--- src/rtl/lcd_cmd_sequencer.sv ---
// HD44780-style 8-bit write-only LCD bus sequencer: power-up wait, fixed
// four-command init, then single-byte host writes with setup/enable/exec timing.
module lcd_cmd_sequencer #(
    parameter int PWRUP_CYCLES = 249999,
    parameter int SETUP_CYCLES = 2,
    parameter int E_CYCLES     = 12,
    parameter int CMD_CYCLES   = 2500,
    parameter int CLR_CYCLES   = 100000
) (
    input  logic       clk,
    input  logic       rstn,
    input  logic       wr_req,
    input  logic       wr_rs,
    input  logic [7:0] wr_data,
    output logic       wr_ready,
    output logic       init_done,
    output logic       lcd_rs,
    output logic       lcd_rw,
    output logic       lcd_en,
    output logic [7:0] lcd_data
);

    localparam logic [2:0] S_PWRUP  = 3'd0;
    localparam logic [2:0] S_SETUP  = 3'd1;
    localparam logic [2:0] S_E_HIGH = 3'd2;
    localparam logic [2:0] S_WAIT   = 3'd3;
    localparam logic [2:0] S_IDLE   = 3'd4;

    // Terminal counts: a state lasting N cycles leaves when the counter reads N-1.
    localparam logic [29:0] PWRUP_LAST = 30'(PWRUP_CYCLES - 1);
    localparam logic [29:0] SETUP_LAST = 30'(SETUP_CYCLES - 1);
    localparam logic [29:0] E_LAST     = 30'(E_CYCLES - 1);
    localparam logic [29:0] CMD_LAST   = 30'(CMD_CYCLES - 1);
    localparam logic [29:0] CLR_LAST   = 30'(CLR_CYCLES - 1);

    logic [2:0]  state;
    logic [29:0] cnt;
    logic [1:0]  init_idx;
    logic        slow_cmd;
    logic [29:0] wait_last;

    function automatic logic [7:0] init_rom(input logic [1:0] idx);
        case (idx)
            2'd0:    return 8'h38;
            2'd1:    return 8'h0C;
            2'd2:    return 8'h06;
            default: return 8'h01;
        endcase
    endfunction

    // Clear and home are the only commands needing the long execution wait.
    assign slow_cmd  = !lcd_rs && (lcd_data == 8'h01 || lcd_data == 8'h02);
    assign wait_last = slow_cmd ? CLR_LAST : CMD_LAST;

    assign lcd_rw   = 1'b0;
    assign lcd_en   = (state == S_E_HIGH);
    assign wr_ready = (state == S_IDLE);

    // NOTE: sequential state uses non-blocking assignments so every register
    // samples pre-edge values; the reset branch is asynchronous, active-low.
    always_ff @(posedge clk or negedge rstn) begin
        if (!rstn) begin
            state     <= S_PWRUP;
            cnt       <= '0;
            init_idx  <= '0;
            init_done <= 1'b0;
            lcd_rs    <= 1'b0;
            lcd_data  <= 8'h00;
        end else begin
            cnt <= cnt + 30'd1;
            case (state)
                S_PWRUP: begin
                    if (cnt == PWRUP_LAST) begin
                        state    <= S_SETUP;
                        cnt      <= '0;
                        lcd_rs   <= 1'b0;
                        lcd_data <= init_rom(init_idx);
                    end
                end
                S_SETUP: begin
                    if (cnt == SETUP_LAST) begin
                        state <= S_E_HIGH;
                        cnt   <= '0;
                    end
                end
                S_E_HIGH: begin
                    if (cnt == E_LAST) begin
                        state <= S_WAIT;
                        cnt   <= '0;
                    end
                end
                S_WAIT: begin
                    if (cnt == wait_last) begin
                        cnt <= '0;
                        if (init_done) begin
                            state <= S_IDLE;
                        end else if (init_idx == 2'd3) begin
                            state     <= S_IDLE;
                            init_done <= 1'b1;
                        end else begin
                            state    <= S_SETUP;
                            init_idx <= init_idx + 2'd1;
                            lcd_rs   <= 1'b0;
                            lcd_data <= init_rom(init_idx + 2'd1);
                        end
                    end
                end
                S_IDLE: begin
                    cnt <= '0;
                    if (wr_req) begin
                        state    <= S_SETUP;
                        lcd_rs   <= wr_rs;
                        lcd_data <= wr_data;
                    end
                end
                default: begin
                    state <= S_PWRUP;
                    cnt   <= '0;
                end
            endcase
        end
    end

endmodule

--- config.mk ---
export PLATFORM = asap7
export DESIGN_NAME = lcd_cmd_sequencer
export DESIGN_NICKNAME = d
export VERILOG_FILES = /design/src/rtl/lcd_cmd_sequencer.sv
export SDC_FILE = /design/constraint.sdc
export NUM_CORES = 1
export LEC_CHECK = 0
export BUFFER_PORTS_ARGS = -buffer_cell BUFx2_ASAP7_75t_R
export CAP_MARGIN = 20
export CORE_ASPECT_RATIO = 0.6
export CORE_UTILIZATION = 60
export CORNER = BC
export DETAILED_ROUTE_END_ITERATION = 10
export GPL_ROUTABILITY_DRIVEN = 0
export PLACE_DENSITY = 0.82
export SLEW_MARGIN = 10
export SYNTH_ARGS = -nofsm -noshare
export SYNTH_HDL_FRONTEND = slang
export SYNTH_SLANG_ARGS = --single-unit
--- constraint.sdc ---
# times in ps, capacitances in fF
create_clock -name clk -period 480 [get_ports clk]
set_clock_uncertainty 5 [all_clocks]
set_input_delay 96 -clock clk [delete_from_list [all_inputs] [get_ports clk]]
set_output_delay 96 -clock clk [all_outputs]
set_load 1 [all_outputs]
==> flow_summary.ini, run 1 <==
[grt]
grt_pass1_vias = 2529
grt_max_degree = 46
grt_pass1_wl_mm = 1.174
overflow = 0
grt_util_all_layers_pct = 8.983

[setup_path]
start_kind = flop
crit_cells = 6
critPathKind = flop to flop
arrival_ps = 358
r2r-start = state[2]
crit_fanout = 19
reg2reg_depth = 6
crit_chain = INVx2 > OR3x1 > OR3x1 > NAND3x1 > OR3x1 > AND3x1
cp_common_cell = OR3x1
crit_path_start = state[2]
worst_path_dominant_cell_family = simple AND/OR/NAND/NOR gates
cp_num_buf_inv = 1
cpPeakStageDelay_ps = 92
worst_ep_required_time_ps = 503
endpoint_kind = flop
crit_slowest_cell = DFFASRHQNx1

[yosys]
synth_top_area_share_pct = 43.79
synth_top_flop_cell = DFFASRHQNx1
netlist_instances = 275
yosysMostFrequentCell = DFFASRHQNx1
synthDistinctLibCells = 36
async_reset_ff_share_pct = 100.0
ys_ff_latch = 45
ys_top_cells_by_count = DFFASRHQNx1 (45), AND3x1 (28), INVx1 (28)
yosysWarnings = 1
avgSynthCellArea_um2 = 0.1417
synth_area_leaders = DFFASRHQNx1 (44%), AND3x1 (6.3%), NAND2x1 (4.3%)
netlist_area_um2 = 38.96
synth_largest_area_cell = DFFASRHQNx1
synth_seq_area_share_pct = 43.79

[floorplanning]
dieArea_um2 = 102.2
fp.dieW_um = 12.40
start_util_pct = 63.26
pin_count = 25
core_region_area_um2 = 61.59
row_count = 22
die_y_um = 8.241

[clock_network]
htreeDepth = 2
clock_path_buffers = 2
cts-root-buf = BUFx2
clock_latency_ps = 41
cts_setup_buffers = 0
path_clk_slew_ps = 28
cts_buffers = 5
cts_resized = 0
cts_tree = done
cts.sinks = 45
holdBufCountCts = 0

[detailed_routing]
routedLengthm2_um = 286
drt_iter0_drc = 88
avgViaCountPerCell = 7.668
routed-wl-m4_um = 96
vias = 2929
route.antenna.remaining_nets = 0
m3_length_um = 309
route.detailed.drc = 0
drt_pre_antenna_iters = 2
drt_wl_total_um = 717
avgRoutedWirePerCell_um = 1.877

[min_path]
worstHoldPathType = flop to flop
worstHoldStart = init_done
holdPathStages = 1

[power]
power.density_mw_per_mm2 = 10680
power_uw = 467.1
p_leak_nw = 21.89
ir_drop_v = 0.007432

[timing]
fin_hold_ws_ps = 35.97
timing.final.hold_violations = 0
min_period_ps = 335.4
tightest_slew_ps = 145.3
rsz0062_at_grt = no
fin_crit_sh_pct = 69.87
finalSetupViolations = 0
maxSlewHeadroom_pct = 54.59
fin_tns_setup_ps = 0
drv_slew = 0
timing.fmax_mhz = 2982

[placement]
dp_hpwl_um = 537.7
placement.cell_area_um2 = 42.79
io_buffers = 23

[run]
maxCapViolCount = 0

[final_layout]
fillerInstances = 343
regArea_um2 = 17.06
multiInputGateArea_um2 = 19.48
final_core_util_pct = 71.02
nNetsFinal = 349
postLayoutCellArea_um2 = 43.74
diodes = 0
syn2layout_area_growth_pct = 12.27
drive_gt1_share_pct = 24.56

[run_status]
status = finished clean
[report_power, final]
| part | switching, mW | total [mW] | leakage (nW) | internal [mW] |
|---|---|---|---|---|
| registers | 0.0404 | 0.184 | 4.81 | 0.144 |
| logic | 0.0945 | 0.191 | 16.3 | 0.0963 |
| clock network | 0.0450 | 0.0920 | 0.750 | 0.0470 |
[metrics by stage]
step	instances	setup WS, ps
after floorplan	319	211.3
after global placement	374	156.1
after detailed placement	374	152.6
after CTS	382	146.6
after global routing	382	132.7
final	382	144.6
[area by class of cell]
class / count / share of cell area, %
Sequential cell: 45 / 39.00
Timing Repair Buffer: 23 / 3.833
Clock buffer: 8 / 2.167
Multi-Input combinational cell: 187 / 44.53
Tap cell: 44 / 2.933
Tie cell: 46 / 4.600
Inverter: 29 / 2.933
[sequential cells by signal (all words and copies together) (netlist names)]
register,flops
lcd_rs,1
cnt,30
init_idx,2
init_done,1
state,3
lcd_data,8
[routing by layer]
metal  part of all wire [%]  up-vias  GRT usage (%)
M7                        0        -              0
M6                        0        0              0
M5                      3.3        0          2.587
M4                       13       27          2.417
M3                       43      244          15.27
M2                       40     1605          24.20
M1                        -     1053              -
[cell families after synthesis]
group | Yosys count | share of synthesized area, %
AO/OA/AOI/OAI | 43 | 12.80
AND/OR/NAND/NOR | 134 | 33.08
buffers and inverters | 41 | 5.988
other | 2 | 0.2246
flip-flops | 45 | 43.79
XOR/XNOR | 10 | 4.117
[layout by cell type, fill, tap and decap left out, drive strengths merged]
cell / netlist / final
BUF: 12 / 31
OR4: 12 / 12
AOI211: 1 / 1
AND4: 15 / 15
AND2: 13 / 13
AND5: 4 / 4
XNOR2: 1 / 1
AO21: 7 / 7
OAI22: 1 / 1
AO211: 1 / 1
OAI21: 14 / 14
TIEHI: 1 / 45
NAND2: 19 / 19
AOI21: 2 / 2
OR5: 6 / 6
TIELO: 1 / 1
NOR3: 2 / 2
DFFASRHQN: 45 / 45
NAND3: 2 / 2
INV: 29 / 29
AND3: 30 / 30
OR3: 18 / 18
XOR2: 9 / 9
AO221: 4 / 4
AO32: 1 / 1
OR2: 10 / 10
OA21: 10 / 10
OA211: 2 / 2
NOR2: 3 / 3
[worst paths after layout]
path                        endpoint  slack, ps
max                           cnt[8]        145
min                        init_done         36
max reg2reg                   cnt[8]        145
min reg2reg                init_done         36
max in group asynchronous    cnt[27]        365
min in group asynchronous     cnt[8]         72
No activity file was read; power rests on OpenSTA's default activity.
==> inputs of run 2 (changes only) <==
- clock period: 480 -> 350 ps (I/O delays scaled with it)
==> run 2 against run 1 <==
Compared with the run above:
- first-iteration DRC count down 33%
- non-clock buffer count up 1
- critical path type unchanged
- critical endpoint is now cnt[25]
- die area unchanged
- worst hold slack better by 0.77 ps
- total power up 29%
- cell area down 0.63%
==> flow_summary.ini, run 2 (synthesis results as in run 1) <==
[timing]
maxSlewHeadroom_pct = 53.55
fin_tns_setup_ps = 0
timing.fmax_mhz = 3448
fin_crit_sh_pct = 82.86
rsz0062_at_grt = no
finalSetupViolations = 0
timing.final.hold_violations = 0
min_period_ps = 290.0
drv_slew = 0
layout_setup_ws_ps = 60.00
tightest_slew_ps = 148.7

[setup_path]
worst_ep_required_time_ps = 373
start_kind = flop
r2r-start = cnt[0]
endpoint_kind = flop
crit_slowest_cell = DFFASRHQNx1
critPathKind = flop to flop
crit_chain = OR5x1 > OR4x2 > OR3x2 > OR4x1 > XOR2x2 > AND2x4
arrival_ps = 313
crit_fanout = 8
cpPeakStageDelay_ps = 66
crit_path_start = cnt[0]

[run_status]
status = finished clean

[placement]
dp_hpwl_um = 530.8
place_ws_ps = 66.53
placement.cell_area_um2 = 42.88
placed_cells = 375
io_buffers = 23

[power]
clkPwrFrac_pct = 14.5
p_int_uw = 359.7
switching_power_uw = 241.4
combinationalPowerShare_pct = 43.8
ir_drop_v = 0.008962
p_leak_nw = 21.65
seq_power_share_pct = 41.7
power_uw = 601.1
power.density_mw_per_mm2 = 13830
p_sw_share_pct = 40.16

[final_layout]
final_cell_count_no_fill = 383
nNetsFinal = 350
layout_common_cells = DFFASRHQNx1 (45), TIEHIx1 (45), BUFx2 (31), INVx1 (28), AND3x1 (28)
regMostFlops = cnt
diodes = 0
largest_reg_flops = 30
reg_top3 = cnt x30, lcd_data x8, state x3
postLayoutCellArea_um2 = 43.46
syn2layout_area_growth_pct = 11.56
drive_gt1_share_pct = 24.78
fillerInstances = 351

[grt]
grt_util_all_layers_pct = 8.600
grt_pass1_vias = 2380
grt_max_degree = 46
grt_pass1_wl_mm = 1.133
overflow = 0

[clock_network]
clock_latency_ps = 40
cts-root-buf = BUFx2
cts_tree = done
cts_resized = 0
cts_setup_buffers = 0
path_clk_slew_ps = 27
htreeDepth = 2
cts_buffers = 5
holdBufCountCts = 0
clock_path_buffers = 2
cts.sinks = 45

[detailed_routing]
drt_pre_antenna_iters = 5
route.detailed.drc = 0
m3_length_um = 280
routed-wl-m4_um = 110
vias = 2827
avgRoutedWirePerCell_um = 1.822
drt_wl_total_um = 698
avgViaCountPerCell = 7.381
drt_iter0_drc = 59
route.antenna.remaining_nets = 0
routedLengthm2_um = 287

[floorplanning]
dieArea_um2 = 102.2
die_y_um = 8.241
start_util_pct = 63.26
fp.dieW_um = 12.40
row_count = 22
core_region_area_um2 = 61.59
pin_count = 25

[run]
maxCapViolCount = 0

[min_path]
worstHoldPathType = flop to flop
worstHoldStart = lcd_data[7]
==> run 2: layout make-up <==
cell class                      count  area, um^2  area share [%]
Inverter                           29       1.283           2.952
Tap cell                           44       1.283           2.952
Sequential cell                    45       17.06           39.25
Timing Repair Buffer               24       1.764           4.059
Clock buffer                        8      0.5832           1.342
Multi-Input combinational cell    187       19.48           44.82
Tie cell                           46       2.012           4.629
==> run 2: final timing paths <==
kind | endpoint | slack, ps | depth (start not counted)
max | cnt[25] | 60 | 6
min | lcd_data[7] | 37 | 1
max reg2reg | cnt[25] | 60 | 6
min reg2reg | lcd_data[7] | 37 | 1
max in group asynchronous | lcd_data[6] | 260 | 1
min in group asynchronous | cnt[6] | 47 | 1
==> run 2: worst max-delay path: cells and delay by family (launching register included) <==
family                    cells  cell delay (ps)
xor gates and xnor gates      1               29
DFF                           1               66
and+or+nand+nor               5              176
==> run 2: through the flow <==
step                      hold WS [ps]  util, %
after floorplan                  33.38        -
after global placement           35.56    69.63
after detailed placement         35.76    69.63
after CTS                        36.37    70.57
after global routing             38.26    70.57
final                            36.74    70.57
==> run 2: per-layer routing <==
layer  up-vias  track usage, %
M5           2           1.794
M4          26           2.655
M2        1487           25.24
M1        1055               -
M6           0               0
M7           -               0
M3         257           13.11
==> run 2: power by group through the flow <==
stage               logic (mW)  clock network [mW]  registers (mW)
floorplan                0.244                   0           0.236
global placement         0.259                   0           0.253
detailed placement       0.261                   0           0.255
CTS                      0.263              0.0893           0.250
global route             0.275              0.0936           0.254
finish                   0.263              0.0873           0.251
==> inputs of run 3 (changes only) <==
- ABC_AREA: default -> 1
- CORE_UTILIZATION: 60 -> 55
- PLACE_DENSITY: 0.82 -> 0.78
- clock period: 350 -> 260 ps (I/O delays scaled with it)
==> run 3 against run 2 <==
Compared with the run above:
- global-route usage about the same
- critical path depth up 3
- wire length is 25% higher
- maximum frequency rose by 18%
- via count increased by 16%
- clock-buffer cell count is 1 lower
- combinational power fell by 94%
- die area up 26%
- flip-flop and latch count did not move
- critical path type unchanged
==> flow_summary.ini, run 3 <==
[detailed_routing]
routed-wl-m4_um = 96
vias = 3283
avgViaCountPerCell = 6.606
drt_iter0_drc = 25
drt_pre_antenna_iters = 2
avgRoutedWirePerCell_um = 1.755
routedLengthm2_um = 389
drt_wl_total_um = 872
route.detailed.drc = 0
route.antenna.remaining_nets = 0
m3_length_um = 369

[timing]
tightest_slew_ps = 158.2
fin_tns_setup_ps = 0
timing.fmax_mhz = 4078
fin_crit_sh_pct = 94.32
rsz0062_at_grt = no
layout_setup_ws_ps = 14.77
timing.final.hold_violations = 0
maxSlewHeadroom_pct = 50.57
min_period_ps = 245.2
finalSetupViolations = 0
drv_slew = 0

[floorplanning]
start_util_pct = 56.60
die_y_um = 9.208
row_count = 26
fp.dieW_um = 14.01
dieArea_um2 = 129.0
core_region_area_um2 = 84.16
pin_count = 25

[power]
power.density_mw_per_mm2 = 6874
p_leak_nw = 28.74
power_uw = 362.6
ir_drop_v = 0.002170

[setup_path]
start_kind = flop
r2r-start = cnt[7]
crit_cells = 9
crit_slowest_cell = DFFASRHQNx1
cpPeakStageDelay_ps = 58
r2r-end = lcd_rs
worst_path_dominant_cell_family = simple AND/OR/NAND/NOR gates
rrSetupSlack_ps = 15
worst_ep_required_time_ps = 287
reg2reg_depth = 9
endpoint_kind = flop
arrival_ps = 273
critPathKind = flop to flop
cp_num_buf_inv = 1
crit_chain = INVx2 > NAND2x1 > NOR2x1 > NAND3x1 > NOR2x1 > NAND2x1 > OAI21x1 > NAND2x2 > OA21x2
crit_fanout = 18

[yosys]
ys_top_cells_by_count = NAND2x1 (71), NOR2x1 (61), DFFASRHQNx1 (45)
ys_ff_latch = 45
yosysWarnings = 1
netlist_area_um2 = 47.63
synth_top_flop_cell = DFFASRHQNx1
yosysMostFrequentCell = NAND2x1
avgSynthCellArea_um2 = 0.1257
async_reset_ff_share_pct = 100.0
synthDistinctLibCells = 37
synth_largest_area_cell = DFFASRHQNx1
synth_top_area_share_pct = 35.81
netlist_instances = 379
synth_area_leaders = DFFASRHQNx1 (36%), NAND2x1 (13%), NOR2x1 (11%)
synth_seq_area_share_pct = 35.81

[grt]
overflow = 0
grt_pass1_wl_mm = 1.411
grt_pass1_vias = 2934
grt_max_degree = 46
grt_util_all_layers_pct = 8.574

[min_path]
worstHoldStart = wr_data[1]
worstHoldPathType = input pin to flop
hold-path-endpoint = lcd_data[1]
holdPathStages = 3

[clock_network]
htreeDepth = 2
path_clk_slew_ps = 20
cts_tree = done
clock_latency_ps = 44
cts.sinks = 45
holdBufCountCts = 0
cts_setup_buffers = 0
cts-root-buf = BUFx4
cts_resized = 0
clock_path_buffers = 2
cts_buffers = 5

[final_layout]
drive_gt1_share_pct = 22.02
reg_top3 = cnt x30, lcd_data x8, state x3
final_cell_count_no_fill = 497
largest_reg_flops = 30
diodes = 0
layout_common_cells = NAND2x1 (71), NOR2x1 (61), DFFASRHQNx1 (45), TIEHIx1 (45), INVx1 (44)
syn2layout_area_growth_pct = 10.74
regMostFlops = cnt
final_core_util_pct = 62.68
nNetsFinal = 456
mostFrequentLayoutCell = NAND2x1

[placement]
io_buffers = 23
placed_cells = 489
place_ws_ps = 19.74
dp_hpwl_um = 685.4

[run]
maxCapViolCount = 0

[run_status]
status = finished clean
## run 3: layout make-up
class                      instances  area, um^2
clock buffer                       7      0.9769
multi-input combinational        265       26.54
timing repair buffer              27       2.027
sequential                        45       17.06
inverter                          54       2.537
fill                             483       31.41
tie                               46       2.012
tap                               52       1.516
clock inverter                     1     0.08748
## run 3: worst max-delay path by stage
stage / to / startpoint / slack (ps)
finish: lcd_rs / cnt[7] / 15
global route: lcd_data[7] / cnt[7] / 8
CTS: lcd_rs / cnt[7] / 17
detailed placement: lcd_rs / cnt[7] / 20
global placement: lcd_data[6] / cnt[25] / 24
floorplan: lcd_data[0] / cnt[25] / 32
## run 3: logic make-up (layout without fill, tap and decap cells)
| group | after synthesis | after routing | share of synthesized area [%] |
|---|---|---|---|
| AO/OA/AOI/OAI | 54 | 54 | 12.52 |
| XOR/XNOR | 7 | 7 | 2.357 |
| buffers and inverters | 67 | 89 | 8.295 |
| flip-flops | 45 | 45 | 35.81 |
| other | 2 | 46 | 0.1837 |
| AND/OR/NAND/NOR | 204 | 204 | 40.83 |
## run 3: worst reg2reg max path, stage delays in order (launching register included)
cell and delay [ps]:
DFFASRHQNx1 58, INVx2 14, NAND2x1 13, NOR2x1 15, NAND3x1 16, NOR2x1 11
NAND2x1 10, OAI21x1 19, NAND2x2 41, OA21x2 32
## run 3: per-layer routing
metal	part of all wire, %	global-route usage, %	vias up
M4	11	2.755	22
M3	42	14.15	180
M2	45	23.60	1817
M7	0	0	-
M6	0	0	0
M1	-	-	1264
M5	1.9	1.815	0
## run 3: through the flow
step                      instance area [um^2]  hold WS (ps)
after CTS                                52.75         18.55
after detailed placement                 51.69         32.14
after global routing                     52.75         19.43
final                                    52.75         19.35
after global placement                   51.69         31.96
after floorplan                          49.56         30.10
## run 3: where the power goes
| group | leakage [nW] | internal [mW] | switching (mW) |
|---|---|---|---|
| combinational | 23.1 | 0.00297 | 0.0127 |
| clock | 0.902 | 0.100 | 0.0921 |
| sequential | 4.73 | 0.154 | 0 |
